File: config.mk
export PLATFORM = asap7
export DESIGN_NAME = visualizer_frame_sequencer
export DESIGN_NICKNAME = d
export VERILOG_FILES = /design/src/rtl/visualizer_frame_sequencer.sv
export SDC_FILE = /design/constraint.sdc
export NUM_CORES = 1
export LEC_CHECK = 0
export ABC_AREA = 1
export BUFFER_PORTS_ARGS = -buffer_cell BUFx4_ASAP7_75t_R
export CORE_MARGIN = 1.2
export CORE_UTILIZATION = 50
export CORNER = TC
export CTS_CLUSTER_DIAMETER = 40
export DETAILED_ROUTE_END_ITERATION = 8
export GPL_TIMING_DRIVEN = 1
export PLACE_DENSITY = 0.77
export REMOVE_ABC_BUFFERS = 1
export SLEW_MARGIN = 0
export SYNTH_ARGS = -nofsm -noshare
export SYNTH_HDL_FRONTEND = slang
export SYNTH_SLANG_ARGS = --single-unit
File: constraint.sdc
# times in ps, capacitances in fF
create_clock -name clk_i -period 410 [get_ports clk_i]
set_input_delay 82 -clock clk_i [delete_from_list [all_inputs] [get_ports clk_i]]
set_output_delay 82 -clock clk_i [all_outputs]
set_load 3 [all_outputs]
File: src/rtl/visualizer_frame_sequencer.sv
// rtl/visualizer_frame_sequencer.sv - frame controller: start visualizer, await results, expand bins to LED pixel stream
module visualizer_frame_sequencer #(
  parameter int LEDS         = 50,
  parameter int BIN_QTY      = 12,
  parameter int START_CYCLES = 2,
  parameter int MIN_WAIT     = 4,
  parameter int TIMEOUT      = 1023,
  parameter int CW           = $clog2(LEDS)
) (
  input  logic                  clk_i,
  input  logic                  rst_i,
  input  logic                  frame_v_i,
  output logic                  frame_ready_o,
  output logic                  vis_start_o,
  input  logic                  vis_data_v_i,
  input  logic [BIN_QTY*24-1:0] vis_rgb_i,
  input  logic [BIN_QTY*CW-1:0] vis_led_counts_i,
  output logic [23:0]           led_rgb_o,
  output logic                  led_v_o,
  input  logic                  led_ready_i,
  output logic                  led_last_o,
  output logic                  busy_o,
  output logic                  timeout_err_o
);
  localparam int BW   = $clog2(BIN_QTY + 1);
  localparam int WLIM = MIN_WAIT + TIMEOUT - 1;
  localparam int WW   = $clog2(WLIM + 1);

  typedef enum logic [2:0] {S_IDLE, S_START, S_WAIT, S_TOUT, S_STREAM} state_t;

  state_t                state_q, state_d;
  logic [WW-1:0]         cnt_q, cnt_d;
  logic [BIN_QTY*24-1:0] rgb_q, rgb_d;
  logic [BIN_QTY*CW-1:0] lc_q, lc_d;
  logic [BW-1:0]         bin_q, bin_d;
  logic [CW-1:0]         rem_q, rem_d;
  logic [CW-1:0]         px_q, px_d;
  logic                  data_ok, beat, last_px;

  // First bin at or above 'from' with a nonzero count; BIN_QTY selects padding.
  function automatic logic [BW-1:0] next_nz(input logic [BIN_QTY*CW-1:0] c, input int from);
    next_nz = BW'(BIN_QTY);
    for (int j = BIN_QTY - 1; j >= 0; j--)
      if (j >= from && c[j*CW +: CW] != '0) next_nz = BW'(j);
  endfunction

  function automatic logic [CW-1:0] cnt_of(input logic [BIN_QTY*CW-1:0] c, input logic [BW-1:0] b);
    cnt_of = '0;
    for (int j = 0; j < BIN_QTY; j++)
      if (b == BW'(j)) cnt_of = c[j*CW +: CW];
  endfunction

  function automatic logic [23:0] rgb_of(input logic [BIN_QTY*24-1:0] c, input logic [BW-1:0] b);
    rgb_of = '0;
    for (int j = 0; j < BIN_QTY; j++)
      if (b == BW'(j)) rgb_of = c[j*24 +: 24];
  endfunction

  assign data_ok = (state_q == S_WAIT) && (cnt_q >= WW'(MIN_WAIT)) && vis_data_v_i;
  assign beat    = (state_q == S_STREAM) && led_ready_i;
  assign last_px = (px_q == CW'(LEDS - 1));

  always_ff @(posedge clk_i) begin
    if (rst_i) state_q <= S_IDLE;
    else       state_q <= state_d;
  end

  always_comb begin
    state_d = state_q;
    case (state_q)
      S_IDLE:   if (frame_v_i) state_d = S_START;
      S_START:  if (cnt_q == WW'(START_CYCLES - 1)) state_d = S_WAIT;
      S_WAIT: begin
        if (data_ok)                   state_d = S_STREAM;
        else if (cnt_q == WW'(WLIM))   state_d = S_TOUT;
      end
      S_TOUT:   state_d = S_STREAM;
      S_STREAM: if (beat && last_px) state_d = S_IDLE;
      default:  state_d = S_IDLE;
    endcase
  end

  always_comb begin
    frame_ready_o = (state_q == S_IDLE);
    vis_start_o   = (state_q == S_START);
    busy_o        = (state_q != S_IDLE);
    timeout_err_o = (state_q == S_TOUT);
    led_v_o       = (state_q == S_STREAM);
    led_last_o    = (state_q == S_STREAM) && last_px;
    led_rgb_o     = (state_q == S_STREAM) ? rgb_of(rgb_q, bin_q) : 24'h000000;
  end

  // bin_q always points at a nonzero bin (or padding), so zero-count bins cost no beat.
  always_comb begin
    cnt_d = (state_d == state_q && (state_q == S_START || state_q == S_WAIT)) ? cnt_q + 1'b1 : '0;
    rgb_d = rgb_q;
    lc_d  = lc_q;
    bin_d = bin_q;
    rem_d = rem_q;
    px_d  = px_q;
    if (data_ok) begin
      rgb_d = vis_rgb_i;
      lc_d  = vis_led_counts_i;
      bin_d = next_nz(vis_led_counts_i, 0);
      rem_d = cnt_of(vis_led_counts_i, next_nz(vis_led_counts_i, 0));
      px_d  = '0;
    end else if (state_q == S_TOUT) begin
      lc_d  = '0;
      bin_d = BW'(BIN_QTY);
      rem_d = '0;
      px_d  = '0;
    end else if (beat) begin
      px_d = px_q + 1'b1;
      if (bin_q < BW'(BIN_QTY)) begin
        if (rem_q == CW'(1)) begin
          bin_d = next_nz(lc_q, int'(bin_q) + 1);
          rem_d = cnt_of(lc_q, next_nz(lc_q, int'(bin_q) + 1));
        end else begin
          rem_d = rem_q - 1'b1;
        end
      end
    end
  end

  always_ff @(posedge clk_i) begin
    if (rst_i) begin
      cnt_q <= '0;
      rgb_q <= '0;
      lc_q  <= '0;
      bin_q <= '0;
      rem_q <= '0;
      px_q  <= '0;
    end else begin
      cnt_q <= cnt_d;
      rgb_q <= rgb_d;
      lc_q  <= lc_d;
      bin_q <= bin_d;
      rem_q <= rem_d;
      px_q  <= px_d;
    end
  end
endmodule

-- After elaboration in Yosys (flattened, before gate mapping)
Index checks and enable logic that the tools add are counted.
- bits in registers: 390
- bits of input ports: 365
- output and inout bits: 30
- word-level logic and storage cells: 206
- add/sub/neg operators: 4
- order comparisons: 14
- equal/unequal tests: 42
- muxes and demuxes: 82
- bitwise logic cells: 1
- reductions and logical operators: 56
- operators by type and width (cell ; count):
    24-bit 2-to-1 mux ; 13
    6-bit 2-to-1 mux ; 29
    72-bit 2-to-1 mux ; 2
    6-bit nonzero test ; 24
    4-bit 2-to-1 mux ; 30
    4-bit by 3-bit == test with 1-bit output, second input constant ; 12
    4-bit == test, second input constant ; 12
    4-bit by 2-bit == test with 1-bit output, second input constant ; 6
    3-bit 2-to-1 mux ; 7
    3-bit by 5-bit >= comparator with 1-bit output, first input constant ; 4
    4-bit by 5-bit >= comparator with 1-bit output, first input constant ; 4
    1-bit logical AND ; 18
    3-bit case mux with 5 select lines ; 1
    4-bit by 1-bit == test with 1-bit output, second input constant ; 3
    4-bit logical NOT ; 3
    3-bit nonzero test ; 4
    11-bit by 1-bit adder with 11-bit output, second input constant ; 1
    11-bit by 1-bit == test with 1-bit output, second input constant ; 1
    11-bit == test, second input constant ; 1
    11-bit by 3-bit >= comparator with 1-bit output, second input constant ; 1
    1-bit by 5-bit >= comparator with 1-bit output, first input constant ; 2
    2-bit by 5-bit >= comparator with 1-bit output, first input constant ; 2
    6-bit by 1-bit adder with 6-bit output, second input constant ; 1
    3-bit by 2-bit == test with 1-bit output, second input constant ; 2
    other kinds (16) ; 16

-- Longest topological paths before layout
Gate-level depths: netlist of the first run.
- depth in word-level cells: 38
- gate-level depth with buffers: 19
- gate-level depth less buffers: 18

-- Worst setup path before layout of the first run
Ideal clock, no wire load.
- path type: reg2reg
- from: reg bin_q[1]
- to: reg rem_q[0]
- arrival: 393.6 ps
- data required time: 389.4 ps
- path slack: -4.3 ps
- cell stages (with the launch flop): 13
- path buffers: 0
- clock period less this slack: 414.3 ps
- cells stage by stage: DFFHQNx1 NAND2x2 AO21x1 AO21x1 NAND2x1 AOI21x1 OAI21x1 INVx1 OR3x2 OA211x2 AOI21x1 OAI21x1 AOI21x1
- word-level cells in the longest chain between the ends: 38
- elaborated cells on any way between the ends: 74
- RTL lines (item ; RTL line ; RTL):
    from (decl) ; 35 ; logic [BW-1:0] bin_q, bin_d;
    from (signal assigned) ; 137 ; bin_q <= bin_d;
    4-bit by 1-bit adder with 5-bit output ; 117 ; rem_d = cnt_of(lc_q, next_nz(lc_q, int'(bin_q) + 1));
    4-bit by 5-bit >= comparator with 1-bit output ; 44 ; if (j >= from && c[j*CW +: CW] != '0) next_nz = BW'(j);
    1-bit logical AND ; 44 ;
    3-bit 2-to-1 mux ; 44 ;
    4-bit 2-to-1 mux (11 in series) ; 44 ;
    4-bit 2-to-1 mux ; 115 ; if (rem_q == CW'(1)) begin
    4-bit 2-to-1 mux ; 114 ; if (bin_q < BW'(BIN_QTY)) begin
    4-bit 2-to-1 mux ; 112 ; end else if (beat) begin
    4-bit 2-to-1 mux ; 107 ; end else if (state_q == S_TOUT) begin
    4-bit 2-to-1 mux ; 101 ; if (data_ok) begin
    4-bit logical NOT ; 50 ; if (b == BW'(j)) cnt_of = c[j*CW +: CW];
    6-bit 2-to-1 mux (12 in series) ; 50 ;
    6-bit 2-to-1 mux ; 115 ;
    6-bit 2-to-1 mux ; 114 ;
    6-bit 2-to-1 mux ; 112 ;
    6-bit 2-to-1 mux ; 107 ;
    6-bit 2-to-1 mux ; 101 ;
    to (signal assigned) ; 138 ; rem_q <= rem_d;
    to (decl) ; 36 ; logic [CW-1:0] rem_q, rem_d;
Several ways; a longest one is shown, not always the timed one. The select of a mux whose other input is x is not followed.
A chain may end at the register's enable or synchronous reset.

-- Final worst setup path of the first run
- from: reg bin_q[3]
- to: out led_rgb_o[10]
- word-level cells in the longest chain between the ends: 14
- elaborated cells on any way between the ends: 25
- RTL lines (item ; RTL line ; RTL):
    4-bit logical NOT ; 56 ; if (b == BW'(j)) rgb_of = c[j*24 +: 24];
    24-bit 2-to-1 mux (11 in series) ; 56 ;
    24-bit 2-to-1 mux (*) ; 56 ;
    24-bit 2-to-1 mux (*) ; 90 ; led_rgb_o = (state_q == S_STREAM) ? rgb_of(rgb_q, bin_q) : 24'h000000;
    to (decl) ; 18 ; output logic [23:0] led_rgb_o,
Every way passes the cells marked *; elsewhere a longest branch is shown, timed or not.

==> results of run 1 <==
[final timing paths]
path                             endpoint  slack, ps
setup / recovery            led_rgb_o[10]        -81
hold / removal    rgb_q[265]$_SDFFE_PP0P_         12
setup reg to reg    rem_q[1]$_SDFFE_PP0P_        -50
hold reg to reg     lc_q[13]$_SDFFE_PP0P_         68
[metal layers]
layer	wire, um	share of wire	up-vias	track usage
M1	-	-	8955	-
M2	2910	0.35	12900	0.317
M3	3820	0.46	1895	0.266
M4	1210	0.15	290	0.0463
M5	353	0.043	0	0.0358
M6	0	0	0	0
M7	0	0	-	0
[cell type report]
class / count / area [um^2] / area share
Clock buffer: 33 / 8.91 / 0.0249
Sequential cell: 384 / 112 / 0.313
Tap cell: 176 / 5.13 / 0.0144
Multi-Input combinational cell: 1384 / 146 / 0.408
Clock inverter: 7 / 1.21 / 0.00339
Inverter: 455 / 20.4 / 0.0570
Timing Repair Buffer: 595 / 63.9 / 0.179
[cells by family after synthesis]
family,after synthesis,share of synthesized area
buffers and inverters,619,0.112
XOR/XNOR,5,0.00277
flip-flops,384,0.387
AO/OA/AOI/OAI,970,0.363
AND/OR/NAND/NOR,408,0.135
[through the flow]
step | cells | area [um^2] | power, mW
4_1_cts | 3022 | 355 | 2.16
5_1_grt | 3034 | 357 | 2.19
2_1_floorplan | 2222 | 277 | 1.18
3_5_place_dp | 2955 | 339 | 1.32
3_3_place_gp | 2955 | 339 | 1.32
6_report | 3034 | 357 | 2.16
[cells in the final DEF (no fill, tap or decap), types with 25 or more instances in the layout]
| cell | n |
|---|---|
| BUFx6f | 62 |
| BUFx4 | 372 |
| AO32x1 | 107 |
| AND2x2 | 40 |
| INVx1 | 439 |
| AND3x1 | 48 |
| NOR2x1 | 52 |
| AND5x1 | 26 |
| OAI21x1 | 46 |
| BUFx3 | 146 |
| AO221x1 | 29 |
| NAND2x1 | 154 |
| DFFHQNx1 | 383 |
| OA21x2 | 609 |
| AOI22x1 | 25 |
| AOI21x1 | 87 |
| AO21x1 | 51 |
[flip-flops by register name, indices dropped and copies added (netlist names)]
| register | cells |
|---|---|
| lc_q | 66 |
| px_q | 6 |
| rem_q | 6 |
| state_q | 3 |
| cnt_q | 11 |
| bin_q | 4 |
| rgb_q | 288 |
[power by group]
group          switching (mW)  internal (mW)  leakage, nW
Sequential           0.000850           1.11         84.0
Combinational          0.0655          0.102          318
Clock                   0.412          0.469         14.9
Total                   0.478           1.68          417
[worst reg2reg max path: stages, from the launching register on]
cell      delay (ps)
DFFHQNx1          61
BUFx6f            25
BUFx6f            18
NOR2x2            14
BUFx6f            24
AO21x1            28
AOI21x1           24
BUFx6f            23
AOI21x1           10
OAI21x1           18
AOI21x1           23
OAI21x1           36
NAND3x2           25
NOR2x1            18
NOR2x1            14
NAND2x1           22
AOI21x1           16
AOI21x1           15
OAI21x1           13
AOI21x1           14
[timing repair]
| item | 4_1_cts | 5_1_grt |
|---|---|---|
| pin swaps | 17 | 64 |
| setup endpoints to repair | 30 | 31 |
| gates resized for setup | 83 | 34 |
| gates cloned | 3 | 1 |
| setup buffers | 24 | 12 |
| hold buffers | 0 | 0 |
==> flow_metrics.py, run 1 <==
metrics = {
    "timing": {
        "holdWs_ps": 11.6,
        "fin_tns_setup_ps": -1990,
        "drv_slew": 0,
        "hold_viol": 0,
        "final.min_clock_period_ps": 491,
        "worst_slack_ps": -80.8,
        "slew_headroom": 0.461,
        "rsz0062_at_grt": "yes",
        "tightest_slew_ps": 173,
        "setup_viol": 30,
        "skew_ps": 12.0,
        "timing.fmax_mhz": 2040,
        "period_share": 1.20,
    },
    "drt": {
        "vias": 24000,
        "drc": 0,
        "drt_pre_antenna_iters": 4,
        "ant_nets": 0,
        "finalWirelength_um": 8300,
        "viasPerCell": 7.91,
        "first_iter_violations": 603,
        "wl_per_cell_um": 2.74,
    },
    "critical_path": {
        "cp_cell_sequence": "INVx3, NOR2x2, BUFx6f, AND2x4, BUFx3, AO221x1, OR3x1, OA21x2, BUFx4",
        "cp_num_cells": 9,
        "startpoint": "bin_q[3]$_SDFFE_PP0P_",
        "path_delay_family": "buffers and inverters",
        "crit_arrival_ps": 409,
        "cpPeakStageDelay_ps": 69,
        "crit_fanout": 11,
        "critPathSlowestCell": "DFFHQNx2",
        "critPathRequiredTime_ps": 328,
        "cp-start-kind": "flip-flop",
        "rr_worst_depth": 19,
        "cp-end-kind": "output pin",
        "cp_num_buf_inv": 4,
        "critPathKind": "flip-flop to output pin",
        "r2r-start": "bin_q[1]$_SDFFE_PP0P_",
    },
    "cts": {
        "cts_buffers": 22,
        "clk_pin_slew_worst_paths_ps": 22,
        "cts_tree": "done",
        "cts_root_buf": "BUFx8",
        "cts_sinks": 384,
        "cts_max_level": 1,
        "cts.path.max_buffers": 3,
        "clk_latency_ps": 98,
    },
    "die": {
        "pin_count": 395,
        "die_area_um2": 700,
        "rows": 88,
        "die_x_um": 26.4,
        "die_h_um": 26.4,
        "fp.coreArea_um2": 570,
        "initial_utilization": 0.508,
    },
    "synthesis": {
        "async_flop_share": 0,
        "synth_top_area_frac": 0.387,
        "synth_area_leaders": "DFFHQNx1, OA21x2, INVx1",
        "synth-seq-cells": 384,
        "synthTopCellsByCount": "OA21x2, INVx1, DFFHQNx1",
        "yosysMostFrequentCell": "OA21x2",
        "ys_seq_area_frac": 0.387,
        "syn_avg_cell_area_um2": 0.121,
        "synth_ff_type": "DFFHQNx1",
        "synth.distinct_cells": 39,
        "netlist_instances": 2386,
        "synth_warnings": 1,
        "synth_top_cell_by_area": "DFFHQNx1",
        "syn_area_um2": 289,
    },
    "cells_and_area": {
        "area_growth_pct": 23.5,
        "fill_cells": 2906,
        "final_nets": 3207,
        "utilization": 0.627,
        "diodes": 0,
        "drive_gt1_frac": 0.473,
    },
    "pwr": {
        "ir_worst_vdd_v": 0.00370,
        "power_density_nw_per_um2": 6040,
        "power.leakage_nw": 417,
    },
    "min_path": {
        "hold_path_class": "input pin to flip-flop",
        "min_path_cells": 2,
        "hp-start": "vis_rgb_i[265]",
    },
    "placement": {
        "io_buffers": 394,
        "place_congestion": 0.628,
        "dpl.hpwl_um": 6140,
        "pre_cts_ws_ps": -27.5,
    },
    "global_route": {
        "grt_overflow_total": 0,
        "grt_max_degree": 94,
        "grt_pass1_vias": 21600,
        "grt.total_usage": 0.136,
        "grt_pass1_wl_um": 12100,
    },
    "status": {
        "violations": "negative setup slack",
        "status": "finished, violations left",
    },
    "flow_run": {
        "cap_violations": 0,
    },
}
No activity file was read; power rests on OpenSTA's default activity.
==> inputs of run 2 (changes only) <==
Settings changed: MAX_ROUTING_LAYER set to M5, RECOVER_POWER set to 50.
==> run 2 against run 1 <==
The flow still finishes with violations (negative setup slack); combinational power hardly changed; clock power down 0.8%; cell count is essentially flat; maximum frequency increased by 1.9%; worst setup slack gained 9.0 ps; register-to-register slack better by 10 ps; clock skew shrank 2.2 ps; routed wire length decreased by 0.25%; via count decreased by 0.68%; sequential power barely moved; critical path type unchanged; critical endpoint is now led_rgb_o[18].
==> flow_metrics.py, run 2 (synthesized netlist as in run 1, its figures left out) <==
metrics = {
    "die": {
        "die_h_um": 26.4,
        "die_x_um": 26.4,
        "rows": 88,
        "fp.coreArea_um2": 570,
        "pin_count": 395,
        "initial_utilization": 0.508,
        "die_area_um2": 700,
    },
    "global_route": {
        "grt_max_degree": 123,
        "grt_pass1_wl_um": 12200,
        "grt_overflow_total": 0,
        "use_m2": 0.318,
        "top_usage_layer": "M2",
        "use_m3": 0.270,
        "grt.total_usage": 0.178,
        "grt_pass1_vias": 21800,
        "grtUsagem4": 0.0476,
    },
    "critical_path": {
        "r2r_slack_ps": -40,
        "cp_num_buf_inv": 3,
        "crit_fanout": 4,
        "startpoint": "bin_q[2]$_SDFFE_PP0P_",
        "critPathKind": "flip-flop to output pin",
        "cp_cell_sequence": "BUFx3, NOR2x2, INVx2, NOR2x2, AO32x1, AO21x1, AO221x1, OR3x1, AND2x2, BUFx6f",
        "cp-end-kind": "output pin",
        "cp_num_cells": 10,
        "critPathRequiredTime_ps": 328,
        "rr_worst_depth": 19,
        "endpoint": "led_rgb_o[18]",
        "path_delay_family": "compound AO/OA/AOI/OAI gates",
        "reg2reg_to": "rem_q[1]$_SDFFE_PP0P_",
        "critPathSlowestCell": "DFFHQNx1",
        "crit_arrival_ps": 400,
        "cpMostUsedCell": "NOR2x2",
        "cp-start-kind": "flip-flop",
        "r2r-start": "bin_q[2]$_SDFFE_PP0P_",
        "cpPeakStageDelay_ps": 68,
    },
    "cells_and_area": {
        "fill_cells": 2903,
        "largest-register": "rgb_q",
        "area_growth_pct": 23.8,
        "seqCellArea_um2": 112,
        "multi_input_area_um2": 147,
        "utilization": 0.628,
        "largest_reg_flops": 288,
        "drive_gt1_frac": 0.476,
        "final_common_cell": "OA21x2",
        "diodes": 0,
        "most-common-layout-cells": "OA21x2, INVx1, DFFHQNx1",
        "final_nets": 3209,
        "reg_top3": "rgb_q: 288 flops, lc_q: 66 flops, cnt_q: 11 flops",
    },
    "cts": {
        "clk_pin_slew_worst_paths_ps": 20,
        "cts_sinks": 384,
        "cts_max_level": 1,
        "clk_latency_ps": 94,
        "cts.path.max_buffers": 3,
        "cts_buffers": 22,
        "cts_tree": "done",
        "cts_root_buf": "BUFx8",
    },
    "pwr": {
        "p_sw_mw": 0.474,
        "cellInternalPower_mw": 1.68,
        "p_sw_frac": 0.220,
        "power_density_nw_per_um2": 6020,
        "pwr-share-comb": 0.078,
        "power.leakage_nw": 417,
        "p_seq_frac": 0.516,
        "p_clk_frac": 0.406,
        "ir_worst_vdd_v": 0.00298,
    },
    "timing": {
        "final.min_clock_period_ps": 482,
        "timing.fmax_mhz": 2080,
        "tightest_slew_ps": 255,
        "setup_viol": 262,
        "drv_slew": 0,
        "period_share": 1.18,
        "slew_headroom": 0.203,
        "worst_slack_ps": -71.8,
        "skew_ps": 9.72,
        "rsz0062_at_grt": "yes",
        "hold_viol": 0,
        "holdWs_ps": 15.7,
    },
    "placement": {
        "dpl.hpwl_um": 6100,
        "place_congestion": 0.696,
        "io_buffers": 394,
    },
    "drt": {
        "finalWirelength_um": 8280,
        "first_iter_violations": 430,
        "ant_nets": 0,
        "vias": 23800,
        "drt_pre_antenna_iters": 4,
        "drc": 0,
        "viasPerCell": 7.86,
        "wl_per_cell_um": 2.73,
    },
    "status": {
        "status": "finished, violations left",
        "violations": "negative setup slack",
    },
    "flow_run": {
        "cap_violations": 0,
    },
    "min_path": {
        "hold_path_class": "input pin to flip-flop",
    },
}
[run 2: stage by stage]
stage | cell area, um^2 | std cells | TNS [ps] | setup WS (ps) | power [mW]
after global placement | 339 | 2954 | -119 | -21.2 | 1.32
final | 358 | 3035 | -6449 | -71.8 | 2.15
after CTS | 357 | 3023 | -1791 | -79.4 | 2.16
after detailed placement | 339 | 2954 | -150 | -25.4 | 1.32
after global routing | 358 | 3035 | -5460 | -85.8 | 2.19
after floorplan | 277 | 2222 | -771428 | -2344 | 1.18
[run 2: worst min path at each step]
stage / slack [ps] / cells past startpoint / to / startpoint
after floorplan: 64 / 2 / rgb_q[145]$_SDFFE_PP0P_ / rgb_q[145]$_SDFFE_PP0P_
after detailed placement: 68 / 2 / lc_q[15]$_SDFFE_PP0P_ / lc_q[15]$_SDFFE_PP0P_
after global routing: 9 / 2 / rgb_q[79]$_SDFFE_PP0P_ / vis_rgb_i[79]
final: 16 / 2 / rgb_q[260]$_SDFFE_PP0P_ / vis_rgb_i[260]
after global placement: 67 / 2 / lc_q[16]$_SDFFE_PP0P_ / lc_q[16]$_SDFFE_PP0P_
after CTS: 11 / 2 / rgb_q[154]$_SDFFE_PP0P_ / vis_rgb_i[154]
[run 2: routing by layer]
metal,up-vias,routed length (um),share of wire
M6,0,0,0
M2,12800,2960,0.36
M7,-,0,0
M4,273,1130,0.14
M1,8958,-,-
M3,1821,3850,0.47
M5,0,336,0.041
[run 2: cell type report]
cell class | instances | share of cell area
Sequential cell | 384 | 0.313
Timing Repair Buffer | 596 | 0.179
Tap cell | 176 | 0.0143
Multi-Input combinational cell | 1385 | 0.410
Clock buffer | 31 | 0.0246
Clock inverter | 8 | 0.00281
Inverter | 455 | 0.0566
[run 2: power by group through the flow]
stage               combinational, mW  sequential, mW  clock (mW)
finish                          0.167            1.11       0.874
global route                    0.172            1.11       0.906
CTS                             0.167            1.11       0.877
detailed placement              0.166            1.15           0
global placement                0.166            1.15           0
floorplan                      0.0306            1.15           0
[run 2: what timing repair did]
item	4_1_cts	5_1_grt
pin swaps	71	42
endpoints found under the setup margin	30	30
hold buffers	0	0
gates resized for setup	130	12
cloned	5	1
setup buffers	25	11
==> inputs of run 3 (changes only) <==
Settings changed: REMOVE_ABC_BUFFERS 1 to not set, SLEW_MARGIN 0 to 20.
==> run 3 against run 2 <==
The run ends with max-slew violations, negative setup slack unresolved; total power shrank 1.5%; sequential cell count unchanged; global-route usage is 1.0 points higher; routed wire length increased by 6.6%; critical path type is now flip-flop to flip-flop; worst hold slack better by 0.088 ps; critical path depth fell by 2; clock skew up 2.7 ps; worst setup slack worse by 22 ps; final area shrank 1.1%.
==> flow_metrics.py, run 3 (synthesized netlist as in run 1, its figures left out) <==
metrics = {
    "timing": {
        "drv_slew": 137,
        "skew_ps": 12.4,
        "holdWs_ps": 15.8,
        "setup_viol": 317,
        "hold_viol": 0,
        "period_share": 1.23,
        "worst_slack_ps": -94.2,
        "timing.fmax_mhz": 1980,
        "rsz0062_at_grt": "yes",
        "slew_headroom": -0.490,
        "final.min_clock_period_ps": 504,
        "tightest_slew_ps": 477,
    },
    "cells_and_area": {
        "largest_reg_flops": 288,
        "most-common-layout-cells": "OA21x2, INVx1, DFFHQNx1",
        "fill_cells": 2872,
        "drive_gt1_frac": 0.474,
        "final_nets": 3188,
        "diodes": 0,
        "final_common_cell": "OA21x2",
        "reg_top3": "rgb_q: 288 flops, lc_q: 66 flops, cnt_q: 11 flops",
        "area_growth_pct": 22.3,
        "largest-register": "rgb_q",
        "utilization": 0.621,
        "multi_input_area_um2": 147,
        "seqCellArea_um2": 112,
    },
    "global_route": {
        "use_m3": 0.285,
        "grt_pass1_vias": 21400,
        "use_m2": 0.331,
        "grt_max_degree": 159,
        "grt_pass1_wl_um": 12700,
        "grt.total_usage": 0.188,
        "top_usage_layer": "M2",
        "grt_overflow_total": 0,
        "grtUsagem4": 0.0454,
    },
    "status": {
        "status": "finished, violations left",
        "violations": "max-slew violations, negative setup slack",
    },
    "placement": {
        "pre_cts_ws_ps": -13.2,
        "place_congestion": 0.719,
        "dpl.hpwl_um": 6800,
        "io_buffers": 394,
    },
    "critical_path": {
        "startpoint": "cnt_q[4]$_SDFF_PP0_",
        "cp_num_buf_inv": 2,
        "cpPeakStageDelay_ps": 73,
        "reg2reg_to": "rgb_q[155]$_SDFFE_PP0P_",
        "cp-start-kind": "flip-flop",
        "r2r_slack_ps": -94,
        "r2r-start": "cnt_q[4]$_SDFF_PP0_",
        "path_delay_family": "simple AND/OR/NAND/NOR gates",
        "crit_fanout": 158,
        "cp-end-kind": "flip-flop",
        "crit_arrival_ps": 579,
        "critPathSlowestCell": "OA21x2",
        "critPathRequiredTime_ps": 485,
        "cp_cell_sequence": "AND4x1, AND3x1, NAND3x1, AND3x1, BUFx2, BUFx5, OA21x2, OA21x2",
        "rr_worst_depth": 8,
        "critPathKind": "flip-flop to flip-flop",
    },
    "min_path": {
        "worstHoldEndpoint": "rgb_q[194]$_SDFFE_PP0P_",
        "min_path_cells": 2,
        "hp-start": "vis_rgb_i[194]",
        "hold_path_class": "input pin to flip-flop",
    },
    "cts": {
        "cts_tree": "done",
        "cts_root_buf": "BUFx8",
        "cts_sinks": 384,
        "cts_buffers": 22,
        "ctsHoldBuffers": 0,
        "cts_max_level": 1,
        "cts.path.max_buffers": 3,
        "clk_pin_slew_worst_paths_ps": 19,
        "clk_latency_ps": 96,
    },
    "die": {
        "die_h_um": 26.4,
        "initial_utilization": 0.508,
        "die_x_um": 26.4,
        "pin_count": 395,
        "fp.coreArea_um2": 570,
        "rows": 88,
        "die_area_um2": 700,
    },
    "drt": {
        "m3_length_um": 4120,
        "first_iter_violations": 749,
        "drt_pre_antenna_iters": 4,
        "ant_nets": 0,
        "viasPerCell": 8.04,
        "m2_length_um": 2970,
        "wl_per_cell_um": 2.93,
        "drc": 0,
        "wl_m4_um": 1250,
        "vias": 24200,
        "finalWirelength_um": 8820,
    },
    "pwr": {
        "power_density_nw_per_um2": 5990,
        "power.leakage_nw": 406,
        "ir_worst_vdd_v": 0.00321,
    },
    "flow_run": {
        "cap_violations": 0,
    },
    "synthesis": {
        "syn-num-nets": 2751,
    },
}
==> run 3: cell types whose count changed in the layout (fill, tap and decap cells not counted), sizes merged <==
cell / change
BUF: -20
NOR2: -1
CKINVDC: -1
INV: +1
==> run 3: worst max-delay path by stage <==
stage / endpoint / slack, ps / cells after the start
after floorplan: rem_q[0]$_SDFFE_PP0P_ / 5 / 12
after global placement: led_rgb_o[18] / -5 / 9
after detailed placement: rem_q[5]$_SDFFE_PP0P_ / -13 / 17
after CTS: led_rgb_o[18] / -83 / 9
after global routing: led_rgb_o[16] / -93 / 9
final: rgb_q[155]$_SDFFE_PP0P_ / -94 / 8
==> run 3: area by class of cell <==
cell class | count | area share
clock inverter | 8 | 0.00210
sequential | 384 | 0.317
multi-input combinational | 1384 | 0.417
timing repair buffer | 576 | 0.169
inverter | 455 | 0.0573
tap | 176 | 0.0145
clock buffer | 31 | 0.0235
==> run 3: what timing repair did <==
item / 4_1_cts / 5_1_grt
hold endpoints to repair: 0 / 0
pin swaps: 62 / 40
gates cloned: 3 / 1
gates resized for setup: 93 / 15
endpoints found under the setup margin: 28 / 31
setup buffers: 23 / 5
==> run 3: where the power goes <==
| part | internal, mW | switching [mW] | total, mW |
|---|---|---|---|
| Clock | 0.434 | 0.410 | 0.844 |
| Sequential | 1.11 | 0.000885 | 1.11 |
| Combinational | 0.0996 | 0.0663 | 0.166 |
==> run 3: per-stage QoR <==
step	power, mW	area [um^2]	cells	setup TNS, ps
2_1_floorplan	1.19	289	2386	0
5_1_grt	2.15	354	3014	-10157
3_5_place_dp	1.32	338	2943	-80.2
6_report	2.12	354	3014	-14776
4_1_cts	2.12	353	3008	-1900
3_3_place_gp	1.32	338	2943	-31.4
==> run 3: worst reg2reg max path: cells and delay by family, from the launching register on <==
kind	cells	stage delay [ps]
and+or+nand+nor	4	101
buffers and inverters	2	79
AOI/OAI and AO/OA	2	242
DFF	1	63
==> run 3: per-layer routing <==
layer	vias to the layer above	part of all wire
M6	0	0
M1	8915	-
M2	12900	0.34
M4	338	0.14
M3	2073	0.47
M5	0	0.054
M7	-	0
